===== src/rtl/cycle_sequencer_if.sv =====
// Nibble-bus and status bundle between the cycle sequencer and the decoder.
// The master side is the sequencer; the slave side is the decoder/ROM.
interface cycle_sequencer_if;
  logic [3:0] rom_data;
  logic       stop_req;
  logic [2:0] cycle;
  logic       sync;
  logic [3:0] opr;
  logic [3:0] opa;
  logic [7:0] op2;
  logic       word2;
  logic       pc_inc;
  logic       exec_done;
  logic       stop_ack;

  modport master (
    input  rom_data,
    input  stop_req,
    output cycle,
    output sync,
    output opr,
    output opa,
    output op2,
    output word2,
    output pc_inc,
    output exec_done,
    output stop_ack
  );

  modport slave (
    output rom_data,
    output stop_req,
    input  cycle,
    input  sync,
    input  opr,
    input  opa,
    input  op2,
    input  word2,
    input  pc_inc,
    input  exec_done,
    input  stop_ack
  );
endinterface


===== src/rtl/cycle_sequencer.sv =====
// 8-phase machine-cycle sequencer: latches OPR/OPA, tracks two-word
// instructions, issues PC/complete strobes, halts at instruction boundaries.
module cycle_sequencer #(
  parameter bit TWO_WORD_EN = 1'b1,
  parameter int M1_CYCLE    = 3,
  parameter int M2_CYCLE    = 4
) (
  input  logic               clk,
  input  logic               rst_n,
  cycle_sequencer_if.master  bus
);

  typedef enum logic {
    RUN  = 1'b0,
    STOP = 1'b1
  } state_e;

  localparam logic [2:0] M1 = 3'(M1_CYCLE);
  localparam logic [2:0] M2 = 3'(M2_CYCLE);
  localparam logic [2:0] X3 = 3'd7;

  state_e     state_q, state_d;
  logic [2:0] cycle_q, cycle_d;
  logic [3:0] opr_q, opr_d;
  logic [3:0] opa_q, opa_d;
  logic [7:0] op2_q, op2_d;
  logic       word2_q, word2_d;
  logic       sync_q, sync_d;
  logic       pc_inc_q, pc_inc_d;
  logic       exec_done_q, exec_done_d;
  logic       stop_ack_q, stop_ack_d;

  logic       is2;
  logic       two_word;
  logic       last_x3;

  // JCN/FIM/JUN/JMS/ISZ; FIM and SRC share opr 2, split on opa[0].
  always_comb begin
    is2 = 1'b0;
    unique case (opr_q)
      4'h1, 4'h4, 4'h5, 4'h7: is2 = 1'b1;
      4'h2:                   is2 = ~opa_q[0];
      default:                is2 = 1'b0;
    endcase
    two_word = TWO_WORD_EN && is2;
  end

  always_comb begin
    state_d     = state_q;
    cycle_d     = cycle_q;
    opr_d       = opr_q;
    opa_d       = opa_q;
    op2_d       = op2_q;
    word2_d     = word2_q;
    sync_d      = 1'b0;
    pc_inc_d    = 1'b0;
    exec_done_d = 1'b0;
    stop_ack_d  = stop_ack_q;
    last_x3     = 1'b0;
    unique case (state_q)
      STOP: begin
        cycle_d = '0;
        if (!bus.stop_req) begin
          state_d    = RUN;
          stop_ack_d = 1'b0;
        end
      end
      RUN: begin
        cycle_d    = cycle_q + 3'd1;
        stop_ack_d = 1'b0;
        last_x3    = (cycle_q == X3) && exec_done_q;
        if (cycle_q == M1) begin
          if (word2_q) op2_d[7:4] = bus.rom_data;
          else         opr_d      = bus.rom_data;
        end
        if (cycle_q == M2) begin
          if (word2_q) op2_d[3:0] = bus.rom_data;
          else         opa_d      = bus.rom_data;
        end
        if (cycle_q == X3) begin
          word2_d = !word2_q && two_word;
        end
        // Halt only at the final word, so two-word pairs stay intact.
        if (last_x3 && bus.stop_req) begin
          state_d    = STOP;
          cycle_d    = '0;
          stop_ack_d = 1'b1;
        end else if (cycle_d == X3) begin
          sync_d      = 1'b1;
          pc_inc_d    = 1'b1;
          exec_done_d = word2_q || !two_word;
        end
      end
    endcase
  end

  always_ff @(posedge clk or negedge rst_n) begin
    if (!rst_n) begin
      state_q     <= RUN;
      cycle_q     <= '0;
      opr_q       <= '0;
      opa_q       <= '0;
      op2_q       <= '0;
      word2_q     <= 1'b0;
      sync_q      <= 1'b0;
      pc_inc_q    <= 1'b0;
      exec_done_q <= 1'b0;
      stop_ack_q  <= 1'b0;
    end else begin
      state_q     <= state_d;
      cycle_q     <= cycle_d;
      opr_q       <= opr_d;
      opa_q       <= opa_d;
      op2_q       <= op2_d;
      word2_q     <= word2_d;
      sync_q      <= sync_d;
      pc_inc_q    <= pc_inc_d;
      exec_done_q <= exec_done_d;
      stop_ack_q  <= stop_ack_d;
    end
  end

  assign bus.cycle     = cycle_q;
  assign bus.sync      = sync_q;
  assign bus.opr       = opr_q;
  assign bus.opa       = opa_q;
  assign bus.op2       = op2_q;
  assign bus.word2     = word2_q;
  assign bus.pc_inc    = pc_inc_q;
  assign bus.exec_done = exec_done_q;
  assign bus.stop_ack  = stop_ack_q;

endmodule

===== src/flat_wrapper.sv =====
// flat-port wrapper written by rule: the top's interface ports become plain ports
module cycle_sequencer_flat 
#(
  parameter bit TWO_WORD_EN = 1'b1,
  parameter int M1_CYCLE    = 3,
  parameter int M2_CYCLE    = 4
)
  (clk, rst_n, bus_rom_data, bus_stop_req, bus_cycle, bus_sync, bus_opr, bus_opa, bus_op2, bus_word2, bus_pc_inc, bus_exec_done, bus_stop_ack);
  cycle_sequencer_if bus_i ();
  input  logic clk;
  input  logic rst_n;
  input wire logic [$bits(bus_i.rom_data)-1:0] bus_rom_data;
  input wire logic [$bits(bus_i.stop_req)-1:0] bus_stop_req;
  output wire logic [$bits(bus_i.cycle)-1:0] bus_cycle;
  output wire logic [$bits(bus_i.sync)-1:0] bus_sync;
  output wire logic [$bits(bus_i.opr)-1:0] bus_opr;
  output wire logic [$bits(bus_i.opa)-1:0] bus_opa;
  output wire logic [$bits(bus_i.op2)-1:0] bus_op2;
  output wire logic [$bits(bus_i.word2)-1:0] bus_word2;
  output wire logic [$bits(bus_i.pc_inc)-1:0] bus_pc_inc;
  output wire logic [$bits(bus_i.exec_done)-1:0] bus_exec_done;
  output wire logic [$bits(bus_i.stop_ack)-1:0] bus_stop_ack;
  assign bus_i.rom_data = bus_rom_data;
  assign bus_i.stop_req = bus_stop_req;
  assign bus_cycle = bus_i.cycle;
  assign bus_sync = bus_i.sync;
  assign bus_opr = bus_i.opr;
  assign bus_opa = bus_i.opa;
  assign bus_op2 = bus_i.op2;
  assign bus_word2 = bus_i.word2;
  assign bus_pc_inc = bus_i.pc_inc;
  assign bus_exec_done = bus_i.exec_done;
  assign bus_stop_ack = bus_i.stop_ack;
  cycle_sequencer #(.TWO_WORD_EN(TWO_WORD_EN), .M1_CYCLE(M1_CYCLE), .M2_CYCLE(M2_CYCLE)) u_core (.clk(clk), .rst_n(rst_n), .bus(bus_i));
endmodule

===== config.mk =====
export PLATFORM = asap7
export DESIGN_NAME = cycle_sequencer_flat
export DESIGN_NICKNAME = d
export VERILOG_FILES = /design/src/rtl/cycle_sequencer_if.sv /design/src/rtl/cycle_sequencer.sv /design/src/flat_wrapper.sv
export SDC_FILE = /design/constraint.sdc
export NUM_CORES = 1
export LEC_CHECK = 0
export ABC_AREA = 1
export ABC_CLOCK_PERIOD_IN_PS = 255
export BUFFER_PORTS_ARGS = -buffer_cell BUFx2_ASAP7_75t_R
export CAP_MARGIN = 30
export CORE_ASPECT_RATIO = 0.6
export CORE_MARGIN = 1
export CORE_UTILIZATION = 40
export CORNER = TC
export DETAILED_ROUTE_END_ITERATION = 6
export PLACE_DENSITY = 0.7
export SETUP_SLACK_MARGIN = 40.0
export SLEW_MARGIN = 40
export SYNTH_ARGS = -nofsm -noshare
export SYNTH_HDL_FRONTEND = slang
export SYNTH_SLANG_ARGS = --single-unit

===== constraint.sdc =====
# times in ps, capacitances in fF
create_clock -name clk -period 255 [get_ports clk]
set_input_delay 51 -clock clk [delete_from_list [all_inputs] [get_ports clk]]
set_output_delay 51 -clock clk [all_outputs]
set_load 3 [all_outputs]

==> flow_summary_export.csv, run 1 <==
group,metric,value,unit
outcome,outcome,"complete, no violations",
placement,port_buffers,30,
sta,finalCritPeriodShare,88.1,%
placement,placed_area,23.1,um2
placement,gp_congestion,0.492,
power_and_ir_drop,power_density,27900,nW/um2
power_and_ir_drop,finalPower,0.000734,W
placement,dp_slack,22.1,ps
clock_network,cts-root-buf,"BUFx2",
power_and_ir_drop,ir_drop,0.00844,V
finish,final_area,26.3,um2
clock_network,cts_max_level,1,
critical_path,critPathMaxFanout,6,
synthesis,yosysSeqAreaShare,46.7,%
drt,viasPerCell,5.49,
sta,rsz0062_at_grt,"true",
drt,wl_m2,153,um
critical_path,cp.required,204,ps
floorplanning,ioPinCount,31,
sta,finalHoldViolations,0,
synthesis,syn_inst,141,
sta,setup-tns-final,0,ps
sta,clock_skew,4.45,ps
flow_run,cap_violations,0,
critical_path,r2r_setup_slack,44,ps
floorplanning,chipHeight,7.41,um
power_and_ir_drop,power.static_leakage,19.2,nW
critical_path,cp.arrival,174,ps
clock_network,clkTransAtPathRegs,40,ps
synthesis,syn_area_per_cell,0.138,um2
grt,grt_max_degree,25,
floorplanning,die_w,11.0,um
finish,fin_util,57.1,%
sta,finalSetupViolCount,0,
synthesis,yosys_register_bits,24,
clock_network,cts.sinks,24,
sta,finalMaxSlewViolations,0,
sta,max_freq,4.45,GHz
finish,final_nets,229,
finish,ff_latch_area,9.10,um2
floorplanning,row_count,19,
critical_path,r2r_cells,6,
grt,grt_overflow,0,
synthesis,syn_area,19.5,um2
finish,syn2layout_area_growth,34.9,%
synthesis,synth.distinct_cells,20,
finish,n_fill_cell,260,
floorplanning,fp.dieArea,81.5,um2
floorplanning,core_area,46.0,um2
synthesis,synth_warnings,1,
drt,routed-wl-m3,159,um
clock_network,cts_tree,"built",
critical_path,timing.rr.start,"u_core.bus.word2$_DFFE_PN0P_",
grt,grt_pass1_wl,584,um
critical_path,critical_path_class,"reg -> out",
floorplanning,start_util,42.4,%
drt,vias,1423,
grt,grt_pass1_vias,1276,
grt,grt_use_total,5.71,%
drt,ant_nets,0,
critical_path,r2r_end,"u_core.bus.op2[6]$_DFFE_PN0P_",
drt,routedWlPerCell,1.43,um
clock_network,postCtsHoldBufs,0,
critical_path,cp-start-kind,"flip-flop",
critical_path,endpoint_kind,"output pin",
sta,setup_ws,30.3,ps
drt,dr.first_iter.drc_count,24,
drt,drc,0,
finish,drive_gt1_share,43.0,%
clock_network,insertion_delay,49,ps
finish,n_antenna_cell,0,
sta,worst_slew_margin_rel,66.6,%
drt,firstDrtPassIters,2,
drt,totalWireLength,370,um
placement,dp_hpwl,266,um
sta,min_period,225,ps
worst_hold_path,hp-class,"in -> async",
clock_network,cts_buffers,3,
drt,wl_m4,41,um
finish,multi_input_area,8.11,um2
sta,tightest_slew,107,ps
clock_network,clockBufferDepth,2,
## routing by layer
| layer | part of all wire [%] | vias up | GRT usage, % |
|---|---|---|---|
| M7 | 0 | - | 0 |
| M6 | 0 | 0 | 0 |
| M5 | 4.3 | 0 | 2.02 |
| M4 | 11 | 21 | 2.40 |
| M3 | 43 | 74 | 10.3 |
| M2 | 41 | 760 | 13.4 |
| M1 | - | 568 | - |
## stage by stage
stage,std cells,hold WS (ps)
floorplan,164,29.8
global placement,228,70.5
detailed placement,228,70.9
CTS,246,8.78
global route,259,8.15
finish,259,6.73
## synth_stat cells, drive strengths merged
cell type / n / share of area [%]
OA21: 8 / 4.2
NOR2: 24 / 13
AND4: 8 / 4.3
AOI21: 12 / 7.2
AND2: 4 / 1.8
AO21: 3 / 1.3
INV: 34 / 8.0
AND3: 10 / 4.6
DFFASRHQN: 24 / 47
NAND2: 8 / 4.5
BUF: 5 / 4.2
TIEHI: 1 / 0.22
## logic make-up after synthesis
kind of cell           count (synthesis)  share of synthesized area (%)
DFF                                   24                           46.7
AOI/OAI and AO/OA                     23                           12.7
and+or+nand+nor                       54                           28.1
buffers and inverters                 39                           12.2
other                                  1                          0.225
## sequential cells by signal, summed over array words and instances, names as in the netlist
| register | count |
|---|---|
| u_core.bus.sync | 1 |
| u_core.bus.op2 | 8 |
| u_core.bus.exec_done | 1 |
| u_core.bus.stop_ack | 1 |
| u_core.bus.opa | 4 |
| u_core.bus.cycle | 3 |
| u_core.state_q | 1 |
| u_core.bus.opr | 4 |
| u_core.bus.word2 | 1 |
## what timing repair did
item,CTS,global route
gates cloned,0,1
endpoints found under the setup margin,21,25
gates resized for setup,4,14
pin swaps,0,4
setup buffers,14,12
## how the worst max path moves through the flow
stage,slack [ps],cells past startpoint,endpoint,start
after global placement,31,5,u_core.bus.op2[4]$_DFFE_PN0P_,u_core.state_q$_DFF_PN0_
after floorplan,51,5,u_core.bus.op2[2]$_DFFE_PN0P_,u_core.bus.cycle[0]$_DFF_PN0_
after global routing,23,3,bus_cycle[2],u_core.bus.cycle[2]$_DFF_PN0_
after detailed placement,22,5,u_core.bus.op2[4]$_DFFE_PN0P_,u_core.state_q$_DFF_PN0_
after CTS,14,3,bus_cycle[2],u_core.bus.cycle[2]$_DFF_PN0_
final,30,3,bus_cycle[2],u_core.bus.cycle[2]$_DFF_PN0_
## cell type report
| type | count | area share, % |
|---|---|---|
| clock buffer | 3 | 0.832 |
| clock inverter | 1 | 0.277 |
| inverter | 34 | 6.33 |
| multi-input combinational | 78 | 30.9 |
| sequential | 24 | 34.6 |
| tap | 38 | 4.22 |
| tie | 24 | 4.00 |
| timing repair buffer | 57 | 18.9 |
## power breakdown
part / total, W / internal, W / switching (W) / leakage, nW
Combinational: 0.000483 / 0.000221 / 0.000262 / 14.5
Sequential: 0.000204 / 0.000178 / 0.0000259 / 4.38
Clock: 0.0000473 / 0.0000139 / 0.0000334 / 0.281
Total: 0.000734 / 0.000413 / 0.000321 / 19.2
## cells in the final DEF (no fill, tap or decap), drive strengths merged
cell and instances:
DFFASRHQN 24, TIEHI 24, BUF 60, AND3 10, INV 35, OA21 8
NAND2 8, AND4 8, AOI21 12, NOR2 25, AO21 3, AND2 4
## worst max-delay path, stage by stage (launching register included)
cell         delay, ps
DFFASRHQNx1         73
BUFx6f              27
INVx3                8
BUFx6f              16
(Power assumes the default switching activity.)
==> run 2: changes to the inputs <==
--- a/config.mk
+++ b/config.mk
@@ -9,7 +9,7 @@
 export ABC_CLOCK_PERIOD_IN_PS = 255
 export BUFFER_PORTS_ARGS = -buffer_cell BUFx2_ASAP7_75t_R
 export CAP_MARGIN = 30
-export CORE_ASPECT_RATIO = 0.6
+export CORE_ASPECT_RATIO = 0.5
 export CORE_MARGIN = 1
 export CORE_UTILIZATION = 40
 export CORNER = TC
==> flow_summary_export.csv, run 2 (synthesis results as in run 1) <==
group,metric,value,unit
critical_path,endpoint_kind,"output pin",
drt,routedWlPerCell,1.49,um
placement,dp_slack,24.2,ps
critical_path,crit_top_cell,"BUFx3",
sta,setup_ws,34.3,ps
finish,final_nets,226,
sta,finalMaxSlewViolations,0,
placement,dp_hpwl,269,um
sta,finalSetupViolCount,0,
placement,gp_congestion,0.493,
drt,wl_m2,148,um
grt,grt_pass1_vias,1304,
clock_network,clkTransAtPathRegs,38,ps
drt,vias,1439,
grt,grt_use_total,5.60,%
placement,place_inst,224,
drt,firstDrtPassIters,3,
finish,final_cell_mix,"30 x BUFx3, 29 x INVx1, 26 x BUFx2",
clock_network,cts-root-buf,"BUFx2",
finish,largest_register_ffs,8,
sta,max_freq,4.53,GHz
critical_path,slowest_delay,67,ps
power_and_ir_drop,ir_drop,0.00709,V
grt,grt_pass1_wl,587,um
critical_path,crit_family,"flip-flops",
floorplanning,die_w,11.9,um
floorplanning,chipHeight,6.93,um
sta,worst_slew_margin_rel,66.7,%
critical_path,critPathMaxFanout,3,
critical_path,critical_path_class,"reg -> out",
critical_path,cp.required,204,ps
critical_path,cp-start-kind,"flip-flop",
drt,ant_nets,0,
power_and_ir_drop,finalPower,0.000703,W
sta,rsz0062_at_grt,"true",
critical_path,cp.arrival,170,ps
worst_hold_path,hp-class,"in -> async",
finish,drive_gt1_share,41.0,%
drt,routed-wl-m3,173,um
drt,highest-signal-layer,"M5",
clock_network,postCtsHoldBufs,0,
floorplanning,start_util,43.2,%
critical_path,path_buf_inv,3,
sta,hold_ws,11.5,ps
finish,fin_cells,251,
clock_network,cts_buffers,3,
placement,port_buffers,30,
clock_network,clockBufferDepth,2,
drt,wl_m4,32,um
power_and_ir_drop,power.static_leakage,18.1,nW
clock_network,cts.sinks,24,
sta,setup-tns-final,0,ps
critical_path,critPathSlowestCell,"DFFASRHQNx1",
floorplanning,row_count,17,
drt,totalWireLength,373,um
finish,syn2layout_area_growth,30.9,%
critical_path,path_cells,"BUFx3 > INVx1 > BUFx3",
clock_network,cts_tree,"built",
drt,drc,0,
finish,n_antenna_cell,0,
floorplanning,ioPinCount,31,
sta,tightest_slew,107,ps
outcome,outcome,"complete, no violations",
drt,viasPerCell,5.73,
finish,final_common_cell,"BUFx3",
sta,finalHoldViolations,0,
flow_run,cap_violations,0,
sta,clock_skew,3.67,ps
grt,grt_max_degree,25,
clock_network,cts_max_level,1,
sta,finalCritPeriodShare,86.5,%
drt,dr.first_iter.drc_count,25,
clock_network,insertion_delay,48,ps
floorplanning,fp.dieArea,82.3,um2
floorplanning,core_area,45.1,um2
sta,min_period,221,ps
grt,grt_overflow,0,
power_and_ir_drop,power_density,27600,nW/um2
[run 2: cell count changes in the layout (fill, tap and decap cells not counted), sizes merged]
cell	previous run	this run
BUF	60	57
INV	35	34
[run 2: worst paths after layout]
| path | depth (start not counted) | startpoint | end | slack [ps] |
|---|---|---|---|---|
| worst min-delay path | 1 | rst_n | u_core.state_q$_DFF_PN0_ | 11 |
| min in group clk | 3 | bus_stop_req | u_core.bus.stop_ack$_DFFE_PN0P_ | 32 |
| max in group asynchronous | 1 | rst_n | u_core.bus.opr[0]$_DFFE_PN0P_ | 218 |
| worst max register to register | 5 | u_core.bus.cycle[0]$_DFF_PN0_ | u_core.bus.op2[5]$_DFFE_PN0P_ | 48 |
| worst min register to register | 3 | u_core.bus.opa[2]$_DFFE_PN0P_ | u_core.bus.opa[2]$_DFFE_PN0P_ | 68 |
| worst max-delay path | 3 | u_core.bus.cycle[2]$_DFF_PN0_ | bus_cycle[2] | 34 |
[run 2: metal layers]
| metal | vias to the layer above | global-route usage [%] |
|---|---|---|
| M1 | 561 | - |
| M2 | 790 | 12.7 |
| M3 | 67 | 10.3 |
| M4 | 21 | 2.39 |
| M5 | 0 | 2.17 |
| M6 | 0 | 0 |
| M7 | - | 0 |
[run 2: power breakdown]
| part | internal, W | switching, W | total, W |
|---|---|---|---|
| sequential | 0.000178 | 0.0000251 | 0.000203 |
| clock | 0.0000124 | 0.0000321 | 0.0000445 |
| combinational | 0.000202 | 0.000254 | 0.000456 |
[run 2: what timing repair did]
| action | CTS | global route |
|---|---|---|
| setup buffers | 14 | 9 |
| pin swaps | 0 | 2 |
| gates cloned | 0 | 1 |
| gates resized for setup | 1 | 9 |
| endpoints found under the setup margin | 19 | 23 |
[run 2: area by class of cell]
cell class              count  area (um2)
well taps                  34       0.991
tie cells                  24        1.05
fillers                   267        19.6
clock buffers               3       0.219
inverters                  34        1.59
flip-flops and latches     24        9.10
repair buffers             54        4.45
multi-input cells          78        8.11
[run 2: worst reg2reg max path, stage by stage, from the launching register on]
cell         delay (ps)
DFFASRHQNx1          69
BUFx3                31
NOR2x2               27
NAND2x2              25
OA21x2               32
NOR2x2               10
[run 2: metrics by stage]
step / utilization (%) / instance area [um2]
after floorplan: - / 20.5
after global placement: 50.8 / 22.9
after detailed placement: 50.8 / 22.9
after CTS: 54.2 / 24.5
after global routing: 56.5 / 25.5
final: 56.5 / 25.5
==> run 3: changes to the inputs <==
--- a/config.mk
+++ b/config.mk
@@ -7,14 +7,14 @@
 export LEC_CHECK = 0
 export ABC_AREA = 1
 export ABC_CLOCK_PERIOD_IN_PS = 255
-export BUFFER_PORTS_ARGS = -buffer_cell BUFx2_ASAP7_75t_R
 export CAP_MARGIN = 30
 export CORE_ASPECT_RATIO = 0.5
 export CORE_MARGIN = 1
 export CORE_UTILIZATION = 40
 export CORNER = TC
 export DETAILED_ROUTE_END_ITERATION = 6
-export PLACE_DENSITY = 0.7
+export DONT_BUFFER_PORTS = 1
+export PLACE_DENSITY = 0.64
 export SETUP_SLACK_MARGIN = 40.0
 export SLEW_MARGIN = 40
 export SYNTH_ARGS = -nofsm -noshare
==> flow_summary_export.csv, run 3 (synthesis results as in run 1) <==
group,metric,value,unit
flow_run,cap_violations,0,
sta,finalHoldViolations,0,
critical_path,path_cells,"INVx1",
floorplanning,row_count,17,
sta,finalMaxSlewViolations,0,
sta,clock_skew,6.02,ps
critical_path,r2r_cells,5,
sta,max_freq,4.76,GHz
clock_network,insertion_delay,52,ps
critical_path,crit_family,"flip-flops",
critical_path,slowest_delay,77,ps
critical_path,r2r_setup_slack,46,ps
drt,dr.first_iter.drc_count,34,
sta,finalSetupViolCount,0,
outcome,outcome,"complete, no violations",
clock_network,cts_buffers,3,
drt,viasPerCell,6.09,
placement,dp_hpwl,256,um
sta,setup_ws,44.7,ps
finish,largest_register_ffs,8,
critical_path,timing.rr.start,"u_core.bus.cycle[0]$_DFF_PN0_",
critical_path,critPathMaxFanout,3,
grt,grt_pass1_wl,556,um
placement,gp_congestion,0.514,
clock_network,clkTransAtPathRegs,45,ps
power_and_ir_drop,power_density,28000,nW/um2
clock_network,clockBufferDepth,2,
finish,n_antenna_cell,0,
clock_network,cts_max_level,1,
sta,finalCritPeriodShare,82.5,%
finish,syn2layout_area_growth,15.5,%
grt,grt_max_degree,25,
clock_network,cts.sinks,24,
drt,routedWlPerCell,1.68,um
grt,grt_overflow,0,
floorplanning,fp.dieArea,82.3,um2
drt,vias,1284,
clock_network,cts_tree,"built",
floorplanning,chipHeight,6.93,um
placement,port_buffers,0,
sta,tightest_slew,107,ps
power_and_ir_drop,ir_drop,0.00643,V
floorplanning,die_w,11.9,um
critical_path,critical_path_class,"reg -> out",
sta,rsz0062_at_grt,"true",
critical_path,cp_num_cells,1,
power_and_ir_drop,power.static_leakage,14.4,nW
drt,totalWireLength,355,um
grt,grt_pass1_vias,1145,
sta,worst_slew_margin_rel,66.5,%
floorplanning,ioPinCount,31,
sta,min_period,210,ps
drt,drc,0,
finish,final_nets,185,
placement,dp_slack,42.0,ps
critical_path,cp-start-kind,"flip-flop",
critical_path,critPathSlowestCell,"DFFASRHQNx1",
critical_path,cp.required,204,ps
critical_path,crit_path_start,"u_core.bus.cycle[0]$_DFF_PN0_",
sta,setup-tns-final,0,ps
drt,firstDrtPassIters,2,
drt,ant_nets,0,
clock_network,cts-root-buf,"BUFx2",
critical_path,cp.arrival,159,ps
critical_path,r2r_end,"u_core.bus.op2[4]$_DFFE_PN0P_",
finish,final_common_cell,"INVx1",
critical_path,path_buf_inv,1,
grt,grt_use_total,5.39,%
critical_path,crit_path_end,"bus_cycle[0]",
floorplanning,start_util,43.2,%
finish,final_cell_mix,"31 x INVx1, 24 x DFFASRHQNx1, 24 x TIEHIx1",
worst_hold_path,hp-class,"in -> async",
critical_path,endpoint_kind,"output pin",
floorplanning,core_area,45.1,um2
finish,drive_gt1_share,26.6,%
[run 3: cell count changes in the layout (fill, tap and decap cells not counted)]
cell and change:
BUFx6f +2, INVx1 +2, BUFx3 -21, BUFx8 +1, INVx2 -2, BUFx2 -22
[run 3: stage by stage]
stage / hold WS [ps] / total power, W / util, % / area, um2 / std cells
after CTS: 7.53 / 0.000621 / 49.0 / 22.1 / 207
final: 7.00 / 0.000630 / 49.9 / 22.5 / 211
after floorplan: 29.8 / 0.000526 / - / 20.5 / 164
after detailed placement: 30.5 / 0.000531 / 46.4 / 20.9 / 196
after global placement: 30.5 / 0.000528 / 46.4 / 20.9 / 196
after global routing: 6.53 / 0.000655 / 49.9 / 22.5 / 211
[run 3: routing by layer]
| metal | vias up | wire [um] | global-route usage [%] |
|---|---|---|---|
| M1 | 480 | - | - |
| M2 | 708 | 141 | 12.5 |
| M3 | 72 | 155 | 9.73 |
| M4 | 24 | 45 | 3.19 |
| M5 | 0 | 12 | 1.24 |
| M6 | 0 | 0 | 0 |
| M7 | - | 0 | 0 |
[run 3: worst min path at each step]
stage                  from                               to  slack, ps  cells after the start
4_1_cts        bus_stop_req  u_core.bus.stop_ack$_DFFE_PN0P_          8                      2
2_1_floorplan         rst_n    u_core.bus.cycle[0]$_DFF_PN0_         30                      0
6_report              rst_n    u_core.bus.op2[7]$_DFFE_PN0P_          7                      1
5_1_grt        bus_stop_req  u_core.bus.stop_ack$_DFFE_PN0P_          7                      2
3_5_place_dp          rst_n    u_core.bus.op2[4]$_DFFE_PN0P_         31                      0
3_3_place_gp          rst_n    u_core.bus.cycle[1]$_DFF_PN0_         31                      0
[run 3: layout make-up]
cell class | instances | area [um2]
Timing Repair Buffer | 13 | 1.30
Tie cell | 24 | 1.05
Inverter | 34 | 1.56
Clock buffer | 4 | 0.394
Multi-Input combinational cell | 78 | 8.11
Tap cell | 34 | 0.991
Sequential cell | 24 | 9.10
Fill cell | 251 | 22.6
[run 3: report_power, final]
part / total [W] / switching [W] / internal [W]
clock: 0.0000608 / 0.0000354 / 0.0000254
combinational: 0.000364 / 0.000231 / 0.000133
sequential: 0.000205 / 0.0000268 / 0.000178
total: 0.000630 / 0.000294 / 0.000336
[run 3: repair_timing]
action                                  4_1_cts  5_1_grt
endpoints found under the hold margin        24        0
gates resized for setup                       0        1
hold buffers                                  1        0
pin swaps                                     0        1
cloned                                        0        1
endpoints found under the setup margin       14       10
setup buffers                                 6        3
